File: src/rtl/output_display_pkg.sv
// Shared constants for the output display: segment patterns (active-high gfedcba),
// converter FSM states and the double-dabble step count.
package output_display_pkg;

  typedef enum logic [1:0] {
    IDLE  = 2'd0,
    SHIFT = 2'd1,
    DONE  = 2'd2
  } bcd_state_e;

  localparam int SHIFT_CYCLES = 8;

  localparam logic [0:9][6:0] SEG_DIGIT = {
    7'h3F, 7'h06, 7'h5B, 7'h4F, 7'h66,
    7'h6D, 7'h7D, 7'h07, 7'h7F, 7'h6F
  };
  localparam logic [6:0] SEG_MINUS = 7'h40;
  localparam logic [6:0] SEG_BLANK = 7'h00;

  // Non-decimal nibbles cannot occur after a conversion; map them to blank anyway.
  function automatic logic [6:0] seg_of(input logic [3:0] d);
    return (d > 4'd9) ? SEG_BLANK : SEG_DIGIT[d];
  endfunction

endpackage

File: src/rtl/output_display_bin_to_bcd_serial.sv
// Sequential double-dabble: 8-bit magnitude to 3 BCD digits in SHIFT_CYCLES steps,
// followed by a one-cycle DONE. A start pulse always (re)starts the conversion.
module bin_to_bcd_serial
  import output_display_pkg::*;
(
  input  logic        clk,
  input  logic        rst_n,
  input  logic        start,
  input  logic [7:0]  mag,
  output logic        busy,
  output logic        done,
  output logic [11:0] bcd
);

  bcd_state_e  state_q, state_d;
  logic [2:0]  cnt_q, cnt_d;
  logic [7:0]  sr_q, sr_d;
  logic [11:0] bcd_q, bcd_d;
  logic [11:0] adj;

  always_comb begin
    state_d = state_q;
    cnt_d   = cnt_q;
    sr_d    = sr_q;
    bcd_d   = bcd_q;
    adj     = bcd_q;
    for (int i = 0; i < 3; i++) begin
      if (adj[4*i +: 4] >= 4'd5) adj[4*i +: 4] = adj[4*i +: 4] + 4'd3;
    end
    if (start) begin
      state_d = SHIFT;
      cnt_d   = '0;
      sr_d    = mag;
      bcd_d   = '0;
    end else begin
      case (state_q)
        SHIFT: begin
          bcd_d = {adj[10:0], sr_q[7]};
          sr_d  = {sr_q[6:0], 1'b0};
          cnt_d = cnt_q + 3'd1;
          if (cnt_q == 3'(SHIFT_CYCLES - 1)) state_d = DONE;
        end
        DONE:    state_d = IDLE;
        default: state_d = IDLE;
      endcase
    end
  end

  always_ff @(posedge clk or negedge rst_n) begin
    if (!rst_n) begin
      state_q <= IDLE;
      cnt_q   <= '0;
      sr_q    <= '0;
      bcd_q   <= '0;
    end else begin
      state_q <= state_d;
      cnt_q   <= cnt_d;
      sr_q    <= sr_d;
      bcd_q   <= bcd_d;
    end
  end

  assign busy = (state_q != IDLE);
  assign done = (state_q == DONE);
  assign bcd  = bcd_q;

endmodule

File: src/rtl/output_display.sv
// CPU output register: latches the bus on OUT, converts to BCD in the background and
// scans a 4-digit multiplexed 7-segment display (sign, hundreds, tens, ones).
module output_display
  import output_display_pkg::*;
#(
  parameter int SCAN_DIV       = 1024,
  parameter bit BLANK_LEADING  = 1'b1,
  parameter bit SEG_ACTIVE_LOW = 1'b1
) (
  input  logic       i_CLOCK,
  input  logic       i_RESET_n,
  input  logic [7:0] i_BUS_DATA,
  input  logic       i_OUT_IN,
  input  logic       i_SIGNED,
  output logic [7:0] o_VALUE,
  output logic       o_BUSY,
  output logic [6:0] o_SEGMENTS,
  output logic [3:0] o_DIGIT_EN_n
);

  localparam int PW = $clog2(SCAN_DIV);
  localparam logic [PW-1:0] PRESC_MAX = PW'(SCAN_DIV - 1);

  logic [7:0]    value_q, value_d;
  logic          signed_q, signed_d;
  logic [11:0]   disp_bcd_q, disp_bcd_d;
  logic          disp_sign_q, disp_sign_d;
  logic [PW-1:0] presc_q, presc_d;
  logic [1:0]    idx_q, idx_d;

  logic [7:0]  mag;
  logic        conv_busy, conv_done;
  logic [11:0] conv_bcd;
  logic [6:0]  seg;

  // -128 negates to 0x80, which is exactly the 128 we want to show.
  assign mag = (i_SIGNED && i_BUS_DATA[7]) ? (~i_BUS_DATA + 8'd1) : i_BUS_DATA;

  bin_to_bcd_serial u_conv (
    .clk   (i_CLOCK),
    .rst_n (i_RESET_n),
    .start (i_OUT_IN),
    .mag   (mag),
    .busy  (conv_busy),
    .done  (conv_done),
    .bcd   (conv_bcd)
  );

  always_comb begin
    value_d     = value_q;
    signed_d    = signed_q;
    disp_bcd_d  = disp_bcd_q;
    disp_sign_d = disp_sign_q;
    if (i_OUT_IN) begin
      value_d  = i_BUS_DATA;
      signed_d = i_SIGNED;
    end
    // The copy uses the sign latched with the value that just finished converting.
    if (conv_done) begin
      disp_bcd_d  = conv_bcd;
      disp_sign_d = signed_q && value_q[7];
    end
    presc_d = presc_q + PW'(1);
    idx_d   = idx_q;
    if (presc_q == PRESC_MAX) begin
      presc_d = '0;
      idx_d   = idx_q + 2'd1;
    end
  end

  always_ff @(posedge i_CLOCK or negedge i_RESET_n) begin
    if (!i_RESET_n) begin
      value_q     <= '0;
      signed_q    <= 1'b0;
      disp_bcd_q  <= '0;
      disp_sign_q <= 1'b0;
      presc_q     <= '0;
      idx_q       <= '0;
    end else begin
      value_q     <= value_d;
      signed_q    <= signed_d;
      disp_bcd_q  <= disp_bcd_d;
      disp_sign_q <= disp_sign_d;
      presc_q     <= presc_d;
      idx_q       <= idx_d;
    end
  end

  always_comb begin
    seg = SEG_BLANK;
    case (idx_q)
      2'd0: seg = seg_of(disp_bcd_q[3:0]);
      2'd1: seg = (BLANK_LEADING && disp_bcd_q[11:4] == 8'd0) ? SEG_BLANK
                                                             : seg_of(disp_bcd_q[7:4]);
      2'd2: seg = (BLANK_LEADING && disp_bcd_q[11:8] == 4'd0) ? SEG_BLANK
                                                             : seg_of(disp_bcd_q[11:8]);
      default: seg = disp_sign_q ? SEG_MINUS : SEG_BLANK;
    endcase
  end

  assign o_SEGMENTS   = SEG_ACTIVE_LOW ? ~seg : seg;
  assign o_DIGIT_EN_n = ~(4'b0001 << idx_q);
  assign o_VALUE      = value_q;
  assign o_BUSY       = conv_busy;

endmodule
File: config.mk
export PLATFORM = ihp-sg13g2
export DESIGN_NAME = output_display
export DESIGN_NICKNAME = d
export VERILOG_FILES = /design/src/rtl/output_display_pkg.sv /design/src/rtl/output_display_bin_to_bcd_serial.sv /design/src/rtl/output_display.sv
export SDC_FILE = /design/constraint.sdc
export NUM_CORES = 1
export LEC_CHECK = 0
export ABC_AREA = 0
export BUFFER_PORTS_ARGS = -buffer_cell sg13g2_buf_2
export CORE_MARGIN = 35
export CORE_UTILIZATION = 53
export CTS_CLUSTER_DIAMETER = 80
export CTS_CLUSTER_SIZE = 7
export DETAILED_ROUTE_END_ITERATION = 6
export PLACE_DENSITY = 0.77
export SLEW_MARGIN = 20
export SYNTH_ARGS = -nofsm -noshare
export SYNTH_HDL_FRONTEND = slang
export SYNTH_SLANG_ARGS = --single-unit
File: constraint.sdc
create_clock -name i_CLOCK -period 1 [get_ports i_CLOCK]
set_input_delay 0.15 -clock i_CLOCK [delete_from_list [all_inputs] [get_ports i_CLOCK]]
set_output_delay 0.15 -clock i_CLOCK [all_outputs]
set_load 0.05 [all_outputs]
After elaboration in Yosys (flattened, before gate mapping)

Memory sizes are Yosys's and may differ from the RTL's.
Cells that the tools add are included.
W data, S select, Z words.

Register bits: 59
Latch bits: 0
Bits in writable memories: 0
Memory bits (read-only): 336
Input port bits: 12
Output and inout port bits: 20
Word-level logic and storage cells: 77
Memories: 3

Memory list:

| memory           | words | bits a word | rd ports | clocked after memory_dff | wr ports | line                     | text |
|---|---|---|---|---|---|---|---|
| (name not given) | 16    | 7           | 1        | 0                        | 0        | output_display_pkg.sv:22 | `return (d > 4'd9) ? SEG_BLANK : SEG_DIGIT[d];` |
| (name not given) | 16    | 7           | 1        | 0                        | 0        | output_display_pkg.sv:22 |  |
| (name not given) | 16    | 7           | 1        | 0                        | 0        | output_display_pkg.sv:22 |  |

Add/sub/neg operators: 7
Multipliers: 0
Divide/modulo/power cells: 0
Order comparisons: 9
Eq/ne operators: 7
Shift-type cells: 1
Multiplexer cells: 27
Bitwise operators: 6
Reduce and logical (&&, ||, !) cells: 7

Operators by type and width:

| cell                    | number |
|---|---|
| $mux W7                 | 12 |
| $mux W12                | 2 |
| $mux W8                 | 3 |
| $pmux W7 S3             | 1 |
| $ge A5 B5 Y1 const B    | 3 |
| $not A4 Y5              | 3 |
| $ge A4 B3 Y1 const B    | 3 |
| $gt A4 B4 Y1 const B    | 3 |
| $add A10 B1 Y10 const B | 1 |
| $eq A10 B10 Y1 const B  | 1 |
| $mux W10                | 1 |
| $mux W3                 | 3 |
| $add A4 B2 Y4 const B   | 2 |
| $add A8 B1 Y8 const B   | 1 |
| $logic_not A8 Y1        | 1 |
| $mux W4                 | 2 |
| $not A8 Y8              | 1 |
| $not A7 Y7              | 1 |
| $mux W2                 | 3 |
| $eq A2 B1 Y1 const B    | 2 |
| $eq A2 B2 Y1 const B    | 2 |
| $logic_not A4 Y1        | 1 |
| $not A4 Y4              | 1 |
| $reduce_bool A2 Y1      | 2 |
| other kinds (8)         | 9 |

Longest topological paths before layout

Gate-level depths: netlist of run 1.

Word-level depth: 8
Gate-level depth with buffers: 6
Depth with buffers taken out: 4

Cells and area by module

A second synthesis of run 1 with hierarchy kept.

Cell total of the unflattened synthesis: 352
Area, all modules: 6065.3 µm²

Modules (own cells, without submodules):

| module            | times used | cells an instance | area each (µm²) | sequential area each (µm²) |
|---|---|---|---|---|
| output_display    | 1          | 224               | 3708.5          | 1665.6 |
| bin_to_bcd_serial | 1          | 128               | 2356.8          | 1224.7 |

Worst setup path before layout of run 1

Ideal clock, no wire load.

Kind: register to output
Start: register idx_q[1]
End: output port o_SEGMENTS[2]
Data arrival time: 1.227 ns
Data required time: 0.850 ns
Path slack: -0.377 ns
Cell stages (with the launch flop): 5
Path buffers: 0
Cells stage by stage: dfrbpq_1 > nand2b_1 > a21o_1 > a21oi_1 > a221oi_1

Cells in the longest elaborated chain, start to end: 3
Elaborated cells between the ends (all ways): 5
Those cells by class: 2 x eq/ne; 1 x mux; 1 x bitwise; 1 x reduce/logical

RTL lines:

| what                                       | line                  | text |
|---|---|---|
| from (decl)                                | output_display.sv:29  | `logic [1:0] idx_q, idx_d;` |
| from (signal assigned)                     | output_display.sv:85  | `idx_q <= idx_d;` |
| $eq A2 B2 Y1, or another cell as far along | output_display.sv:91  | `case (idx_q)` |
| $pmux W7 S3 (*)                            | output_display.sv:91  |  |
| $not A7 Y7 (*)                             | output_display.sv:101 | `assign o_SEGMENTS = SEG_ACTIVE_LOW ? ~seg : seg;` |
| to (decl)                                  | output_display.sv:17  | `output logic [6:0] o_SEGMENTS,` |

Every way passes the cells marked *; elsewhere a longest branch is shown, timed or not.

Final worst setup path of run 1

Start: register disp_bcd_q[10]
End: output port o_SEGMENTS[3]

Cells in the longest elaborated chain, start to end: 8
Elaborated cells between the ends (all ways): 12
Those cells by class: 1 x order compare; 6 x mux; 2 x bitwise; 2 x reduce/logical; 1 x memory

RTL lines:

| what                                        | line                     | text |
|---|---|---|
| from (decl)                                 | output_display.sv:26     | `logic [11:0] disp_bcd_q, disp_bcd_d;` |
| from (signal assigned)                      | output_display.sv:82     | `disp_bcd_q <= disp_bcd_d;` |
| $not A4 Y5 (not written as such)            | output_display_pkg.sv:22 |  |
| $mem_v2 Z16 W7                              | -                        |  |
| $mux W7 (not written as such) (2 in series) | output_display_pkg.sv:22 |  |
| $mux W7                                     | output_display_pkg.sv:22 |  |
| $mux W7                                     | output_display.sv:95     | `2'd2: seg = (BLANK_LEADING && disp_bcd_q[11:8] == 4'd0) ? SEG_BLANK` |
| $pmux W7 S3 (*)                             | output_display.sv:91     |  |
| $not A7 Y7 (*)                              | output_display.sv:101    |  |

Every way passes the cells marked *; elsewhere a longest branch is shown, timed or not. The select of a mux whose other input is x is not followed.

==> run metrics, run 1 <==
Min Clock Period, post-route 1.42 ns; GR Layer Usage Metal4 0%; antenna violations before repair 0; Routed Antenna Nets 0; Startpoint Class register; IO Pins 32; GRT Residual Overflow 0; crit path kind reg2out; final setup margin -0.425 ns; worst vdd ir 6770 uV; CTS tree built; Req. time, crit path ~0.85 ns; critical-path cell list or3_1 -> nor3_2 -> a21oi_2 -> a221oi_1 -> buf_4; CTS root buf buf_4; share of the synthesized area in the top cell type 49.8%; average wire per standard cell 22.2 um; Fin Setup TNS -2.81 ns; Total GRT Usage about 4.6%; Clk Latency, worst-skew pair about 0.33 ns; Num CTS Buffers 17; ant diodes 0; Layout Skew 0.00238 ns; power density cells 813 nW/um2; Die Y 175 um; placed insts 436; synthesized cell area 5810 um2; # H-tree levels 4; fillcell total 475; max-fanout violation count 1; DRT iter0 DRCs 155; Via Count roughly 2800; vias in the first global route 2755; Rel. slew slack 92.5%; final instance area just over 7000 um2; largest net degree at the start of global routing 17; Worst Path Arrival 1.27 ns; Placed Area 6550 um2; final WL 10500 um; TritonCTS sink count 59; n_taps 0; core area 10300 um2; Setup WS pre-CTS -0.0746 ns; Mapped Cells ~350; slowest stage cell, crit path a221oi_1; fraction of layout cells with a size suffix above 1 about a fifth; Synth Warn # 1; syn nets 366; die area 30500 um2; global-route wire length before repair between 15000 and 20000 um; Metal3 Usage GRT 7.53%; Initial Util roughly 56%; max cap viols 0; synth top area cells dfrbpq_1, mux2_1, o21ai_1; failing checks fanout limit, setup timing; grt peak-use layer Metal2; buffers and inverters on the worst path 1; Pwr Total 5.91 mW; DR vias/cell 5.85; Critical Path Fanout Max 5; clock-pin slew on the worst setup and hold paths 0.03 ns; commonest cells after routing, fill and taps aside buf_1, dfrbpq_1, buf_2; Tightest Hold Check Type in2reg; Syn Area/Cell 16.4 um2; Die Wd 175 um; FMAX ~0.7 GHz; Port Buffers 31; DRC Markers 0; post-route clock period utilization 142%; crit end category output port; post-route insts no fill 471; Final Hold Fails 0; largest stage delay on the critical path 0.19 ns; RSZ-0062 raised after global routing true; fin nets 470; commonest non-fill, non-tap cell in the layout buf_1; Metal2 Use GR 11.4%; Area growth syn-to-layout 25.0%; placed wire-length estimate ~7900 um; weighted congestion at the end of routability-driven global placement 0.517; Leak Pwr 241 nW; Setup Viol. Count Final 8; outcome complete, but fails checks; sequential share of the synthesized area 49.8%; delay-heaviest family, CP compound AO/OA/AOI/OAI gates; TritonRoute pass-1 iters 4; Final Max Tran Viols 0; #FFs+latches synth 59; Cell variety after synth 26; Clock Path Buffers 2; worst slew pin tran 0.188 ns; number of core rows 26; leading area contributor after synthesis dfrbpq_1
[synthesized netlist by cell type]
cell type,n
dfrbpq_1,59
nor2_1,36
o21ai_1,31
a21oi_1,26
nand2_1,26
buf_1,19
mux2_1,19
inv_1,18
xnor2_1,18
nand2b_1,16
a221oi_1,10
nand3_1,10
nor2b_1,9
nor3_1,9
xor2_1,8
a21o_1,7
or2_1,7
a22oi_1,6
or3_1,4
and2_1,3
buf_2,3
nand3b_1,3
nor4_1,3
nand4_1,2
and3_1,1
nor4_2,1
[cell type report]
class                      instances  area [um2]  share of cell area (%)
clock buffer                      27         464                    6.39
sequential                        59        2900                    40.0
clock inverter                     5        27.2                   0.375
inverter                          18        99.8                    1.37
timing repair buffer             107        1060                    14.6
multi-input combinational        255        2710                    37.3
[state kept, by name, summed over array words and instances (netlist names)]
register        count
disp_bcd_q         12
disp_sign_q         1
idx_q               2
o_VALUE             8
presc_q            10
signed_q            1
u_conv.bcd         12
u_conv.cnt_q        3
u_conv.sr_q         8
u_conv.state_q      2
[metrics by stage]
| stage | utilization, % | hold WS, ns |
|---|---|---|
| 2_1_floorplan | - | 0.247 |
| 3_3_place_gp | 63.7 | 0.271 |
| 3_5_place_dp | 63.7 | 0.275 |
| 4_1_cts | 69.3 | 0.0162 |
| 5_1_grt | 70.6 | 0.00485 |
| 6_report | 70.6 | 0.0338 |
[layer usage]
| layer | share of wire [%] | wire length (um) |
|---|---|---|
| Metal4 | 3.5 | 368 |
| Metal2 | 52 | 5400 |
| Metal3 | 45 | 4700 |
| Metal5 | 0 | 0 |
[worst register-to-register path, stage by stage, from the launching register on]
cell,delay (ns)
dfrbpq_1,0.18
nand4_1,0.18
nor4_2,0.21
buf_2,0.14
nand2_2,0.05
xnor2_1,0.09
[repair_timing]
item,CTS,global route
setup endpoints to repair,11,20
endpoints found under the hold margin,0,0
setup buffers,0,3
gates resized for setup,17,24
pin swaps,4,8
hold buffers,0,0
gates cloned,0,0
[final timing paths]
check	startpoint	to	slack [ns]	cells after the start
worst max-delay path	disp_bcd_q[10]	o_SEGMENTS[3]	-0.42	5
worst min-delay path	i_BUS_DATA[6]	o_VALUE[6]	0.03	2
worst max register to register	presc_q[0]	presc_q[9]	0.03	5
worst min register to register	presc_q[4]	presc_q[4]	0.28	1
max in group asynchronous	i_RESET_n	disp_bcd_q[0]	0.61	3
min in group asynchronous	i_RESET_n	u_conv.sr_q[3]	0.06	1
[power by group]
part | switching, mW | internal, mW | total, mW
clock network | 0.696 | 1.33 | 2.03
logic | 0.300 | 0.226 | 0.526
registers | 0.0584 | 3.30 | 3.36
total | 1.05 | 4.85 | 5.91
[logic make-up after synthesis]
kind of cell / after synthesis / share of synthesized area [%]
buf+inv: 40 / 4.53
compound gates: 80 / 14.1
mux: 19 / 5.93
flops: 59 / 49.8
simple gates: 130 / 19.2
xor+xnor: 26 / 6.50
(Power assumes the default switching activity.)
==> run 2: changes to the inputs <==
--- a/config.mk
+++ b/config.mk
@@ -8,11 +8,10 @@
 export ABC_AREA = 0
 export BUFFER_PORTS_ARGS = -buffer_cell sg13g2_buf_2
 export CORE_MARGIN = 35
-export CORE_UTILIZATION = 53
+export CORE_UTILIZATION = 40
 export CTS_CLUSTER_DIAMETER = 80
 export CTS_CLUSTER_SIZE = 7
 export DETAILED_ROUTE_END_ITERATION = 6
-export PLACE_DENSITY = 0.77
 export SLEW_MARGIN = 20
 export SYNTH_ARGS = -nofsm -noshare
 export SYNTH_HDL_FRONTEND = slang
==> run 2 against run 1 <==
Effect of this change: the run still ends with fanout limit, setup timing unresolved; first-iteration DRC count decreased by 9.7%; register-to-register slack improved by 0.04 ns; clock power decreased by 6%; clock skew increased by 0.0018 ns; critical endpoint is now o_SEGMENTS[0]; via count decreased by 2.8%; total power decreased by 2.0%; sequential power about the same; critical path type unchanged; hold slack got worse by 0.0031 ns; sequential share of layout area decreased by 0.18 points; critical path depth unchanged.
==> run metrics, run 2 (synthesized netlist as in run 1, its figures left out) <==
R2R Path Start presc_q[3]; worst slew pin tran 0.246 ns (+0.0576 ns); CP Depth 5 (unchanged); fillcell total 788 (+66%); fraction of layout cells with a size suffix above 1 20.8% (+1.0 points); average wire per standard cell 22.2 um (-0.26%); commonest non-fill, non-tap cell in the layout dfrbpq_1; global-route wire length before repair 16400 um (-0.53%); Num CTS Buffers 17 (unchanged); delay-heaviest family, CP compound AO/OA/AOI/OAI gates; post-route clock period utilization 140% (-2.3 points); CTS root buf buf_4; Worst R2R End presc_q[9]; Finished Core Util 51.9% (-19 points); CTS tree built; Area growth syn-to-layout 25.7%; Die Y 191 um (+9.1%); antenna violations before repair 0 (unchanged); IO Pins 32 (unchanged); die area 36300 um2 (+19%); Die Wd 191 um (+9.1%); Clk Latency, worst-skew pair 0.33 ns (about the same); wire length on Metal4 133 um (-64%); Min Clock Period, post-route 1.40 ns (-0.0232 ns); FMAX 0.713 GHz (+1.7%); RSZ-0062 raised after global routing true; outcome complete, but fails checks; Initial Util 41.3% (-15 points); weighted congestion at the end of routability-driven global placement 0.527 (+1.8%); commonest cells after routing, fill and taps aside dfrbpq_1, buf_1, buf_2; DR vias/cell 5.80 (-0.90%); # H-tree levels 4 (unchanged); Setup WS pre-CTS -0.0962 ns (-0.0216 ns); CP Capture Point o_SEGMENTS[0]; core area 14100 um2 (+37%); fin nets 471 (+0.21%); max-fanout violation count 1 (unchanged); Routed Metal2 length 5280 um (-2.1%); n_taps 0 (unchanged); DRT iter0 DRCs 140 (-9.7%); crit path kind reg2out; Rel. slew slack 90.2% (-2.3 points); final setup margin -0.402 ns (+0.0232 ns); DRC Markers 0 (unchanged); slowest stage cell, crit path dfrbpq_2; final WL 10200 um (-2.2%); crit end category output port; Total GRT Usage 3.85% (-0.79 points); failing checks fanout limit, setup timing; R2R depth 5 (unchanged); wire length on Metal3 4820 um (+2.6%); hold path cells 2 (unchanged); CP Launch Point disp_bcd_q[9]; GRT Residual Overflow 0 (unchanged); placed wire-length estimate 7820 um (-1.5%); Clock Path Buffers 2 (unchanged); hold path startpoint i_BUS_DATA[5]; number of core rows 31 (+19%); Port Buffers 31 (unchanged); TritonRoute pass-1 iters 4 (unchanged); final instance area 7300 um2 (+0.52%); Routed Antenna Nets 0 (unchanged); power density cells 793 nW/um2 (-2.5%); Layout Skew 0.00421 ns (+0.00183 ns); Worst Path Arrival 1.25 ns (-0.02 ns); vias in the first global route 2839 (+3.0%); Critical Path Fanout Max 5 (unchanged); R2R setup slack 0.07 ns (+0.04 ns); ant diodes 0 (unchanged); largest stage delay on the critical path 0.19 ns (about the same); Leak Pwr 472 nW (+96%); Final Hold Fails 0 (unchanged); clock-pin slew on the worst setup and hold paths 0.03 ns (about the same); Req. time, crit path 0.85 ns (about the same); Setup Viol. Count Final 9 (+1); Final Max Tran Viols 0 (unchanged); largest net degree at the start of global routing 17 (unchanged); worst vdd ir 6970 uV (+3.0%); Tightest Hold Check Type in2reg; critical-path cell list or3_1 -> nor3_2 -> a21oi_2 -> a221oi_1 -> buf_4; max cap viols 0 (unchanged); Startpoint Class register; Placed Area 6570 um2 (+0.28%); buffers and inverters on the worst path 1 (unchanged); TritonCTS sink count 59 (unchanged); Via Count 2679 (-2.8%)
[run 2: per-layer routing]
layer   vias up  GRT usage (%)  part of all wire, %
Metal5        -              0                    0
Metal4        0              0                  1.3
Metal3       25           6.94                   47
Metal2     1185           8.62                   52
Metal1     1469              -                    -
[run 2: cell type report]
class	count	area (um2)	share of cell area, %
clock inverters	5	27.2	0.373
clock buffers	17	392	5.37
repair buffers	108	1170	16.0
multi-input cells	255	2710	37.1
inverters	18	99.8	1.37
flip-flops and latches	59	2910	39.8
[run 2: stage by stage]
step           hold slack [ns]  setup TNS [ns]  instances  total power [mW]
2_1_floorplan            0.247           -2.17        354              3.69
3_3_place_gp             0.272          -0.169        438              3.88
3_5_place_dp             0.277          -0.373        438              3.89
4_1_cts                 0.0163           -2.93        462              5.82
5_1_grt                0.00871           -3.44        462              5.99
6_report                0.0306           -2.66        462              5.79
[run 2: worst min-delay path by stage]
stage,end
after global placement,presc_q[7]
final,o_VALUE[5]
after detailed placement,presc_q[7]
after global routing,o_VALUE[6]
after CTS,o_VALUE[5]
after floorplan,disp_bcd_q[0]
[run 2: what timing repair did]
action	4_1_cts	5_1_grt
setup buffers	1	0
setup endpoints to repair	11	19
pin swaps	4	6
resized for setup	20	28
endpoints found under the hold margin	1	0
hold buffers	1	0
[run 2: report_power, final]
group / internal [mW] / switching, mW / total (mW)
clock: 1.22 / 0.682 / 1.90
combinational: 0.235 / 0.294 / 0.529
sequential: 3.30 / 0.0592 / 3.36
==> run 3: changes to the inputs <==
--- a/config.mk
+++ b/config.mk
@@ -9,6 +9,7 @@
 export BUFFER_PORTS_ARGS = -buffer_cell sg13g2_buf_2
 export CORE_MARGIN = 35
 export CORE_UTILIZATION = 40
+export CTS_BUF_LIST = sg13g2_buf_8
 export CTS_CLUSTER_DIAMETER = 80
 export CTS_CLUSTER_SIZE = 7
 export DETAILED_ROUTE_END_ITERATION = 6
==> run 3 against run 2 <==
Effect of this change: the run still ends with fanout limit, setup timing unresolved; wire length is 0.75% lower; cell area is 2.0% lower; sequential power hardly changed; worst setup slack better by 0.11 ns; die area stayed put; clock power hardly changed; clock-buffer cell count stayed put.
==> run metrics, run 3 (synthesized netlist as in run 1, its figures left out) <==
Clk Latency, worst-skew pair 0.22 ns (-0.11 ns); n_taps 0 (unchanged); Finished Core Util 50.9% (-1.1 points); DR vias/cell 5.81 (+0.25%); power density cells 813 nW/um2 (+2.5%); GRT Residual Overflow 0 (unchanged); Final Max Tran Viols 0 (unchanged); weighted congestion at the end of routability-driven global placement 0.527 (unchanged); Num CTS Buffers 17 (unchanged); Via Count 2680 (+0.037%); Area growth syn-to-layout 23.1%; final hold slack 0.111 ns (+0.0808 ns); average wire per standard cell 22.0 um (-0.54%); R2R setup slack 0.07 ns (about the same); Clock Path Buffers 2 (unchanged); Layout Skew 0.00383 ns (-0.000379 ns); hold buffer count at cts 0 (-1); Port Buffers 31 (unchanged); Setup Viol. Count Final 7 (-2); RSZ-0062 raised after global routing true; worst slew pin tran 0.250 ns (+0.00401 ns); final setup margin -0.292 ns (+0.110 ns); CTS tree built; wire length on Metal4 200 um (+50%); post-route clock period utilization 129% (-11 points); fraction of layout cells with a size suffix above 1 19.5% (-1.3 points); worst vdd ir 7930 uV (+14%); # H-tree levels 4 (unchanged); Highest Signal Layer Metal4; vias in the first global route 2831 (-0.28%); Tightest Hold Check Type in2reg; max-fanout violation count 1 (unchanged); Initial Util 41.3% (unchanged); Critical Path Fanout Max 5 (unchanged); commonest non-fill, non-tap cell in the layout buf_1; TritonRoute pass-1 iters 4 (unchanged); Leak Pwr 475 nW (+0.74%); CTS root buf buf_8; IO Pins 32 (unchanged); number of core rows 31 (unchanged); failing checks fanout limit, setup timing; fin nets 470 (-0.21%); DRT iter0 DRCs 101 (-28%); CP Launch Point disp_bcd_q[9]; wire length on Metal3 4820 um (about the same); Startpoint Class register; FMAX 0.774 GHz (+8.5%); outcome complete, but fails checks; Routed Antenna Nets 0 (unchanged); largest net degree at the start of global routing 17 (unchanged); hold path startpoint i_OUT_IN; final WL 10200 um (-0.75%); TritonCTS sink count 59 (unchanged); Worst Path Arrival 1.14 ns (-0.11 ns); Die Y 191 um (unchanged); ant diodes 0 (unchanged); fillcell total 808 (+2.5%); core area 14100 um2 (unchanged); commonest cells after routing, fill and taps aside buf_1, dfrbpq_1, buf_2; crit end category output port; R2R Path Start presc_q[3]; Rel. slew slack 90.0% (-0.16 points); antenna violations before repair 0 (unchanged); Die Wd 191 um (unchanged); die area 36300 um2 (unchanged); Fin Setup TNS -1.87 ns (+0.790 ns); max cap viols 0 (unchanged); global-route wire length before repair 16400 um (about the same); Total GRT Usage 3.85% (about the same); clock-pin slew on the worst setup and hold paths 0.03 ns (about the same); DRC Markers 0 (unchanged); Final Hold Fails 0 (unchanged); placed wire-length estimate 7820 um (unchanged); Req. time, crit path 0.85 ns (about the same); Routed Metal2 length 5140 um (-2.8%); Min Clock Period, post-route 1.29 ns (-0.110 ns); crit path kind reg2out
-- run 3: cell count changes in the layout (fill, tap and decap cells not counted), sizes merged --
cell,delta
dlygate4sd3,-1
-- run 3: critical path: stages, from the launching register on --
cell and delay, ns:
dfrbpq_2 0.19, or3_1 0.15, nor3_2 0.10, a21oi_2 0.12
a221oi_1 0.19, buf_4 0.17
-- run 3: per-layer routing --
metal	global-route usage, %	vias to the layer above
Metal4	0	0
Metal1	-	1466
Metal2	8.62	1175
Metal3	6.93	39
Metal5	0	-
-- run 3: power breakdown --
| group | internal, mW | switching, mW | total (mW) |
|---|---|---|---|
| Combinational | 0.233 | 0.294 | 0.527 |
| Clock | 1.25 | 0.678 | 1.93 |
| Sequential | 3.30 | 0.0591 | 3.36 |
| Total | 4.78 | 1.03 | 5.81 |
-- run 3: timing repair --
action | in CTS | in global routing
gates resized for setup | 8 | 23
setup endpoints to repair | 9 | 16
setup buffers | 1 | 0
pin swaps | 4 | 5
-- run 3: area by class of cell --
cell class                 instances  area [um2]  area share, %
multi-input combinational        255        2700           37.7
inverter                          18        99.8           1.39
timing repair buffer             107        1020           14.3
sequential                        59        2910           40.6
clock buffer                      17         401           5.60
clock inverter                     5        27.2          0.380
-- run 3: worst paths after layout --
path | end | cells past startpoint
worst min-delay path | u_conv.state_q[1] | 2
worst min register to register | presc_q[7] | 1
max in group asynchronous | disp_bcd_q[2] | 3
worst max-delay path | o_SEGMENTS[3] | 5
worst max register to register | presc_q[9] | 5
min in group asynchronous | o_VALUE[3] | 2
-- run 3: per-stage QoR --
stage	instances	area (um2)	total power [mW]	setup WS, ns
after floorplan	354	5830	3.69	-0.333
after global placement	438	6570	3.88	-0.0364
after detailed placement	438	6570	3.89	-0.0962
after CTS	461	7040	5.85	-0.320
after global routing	461	7150	6.01	-0.379
final	461	7150	5.81	-0.292
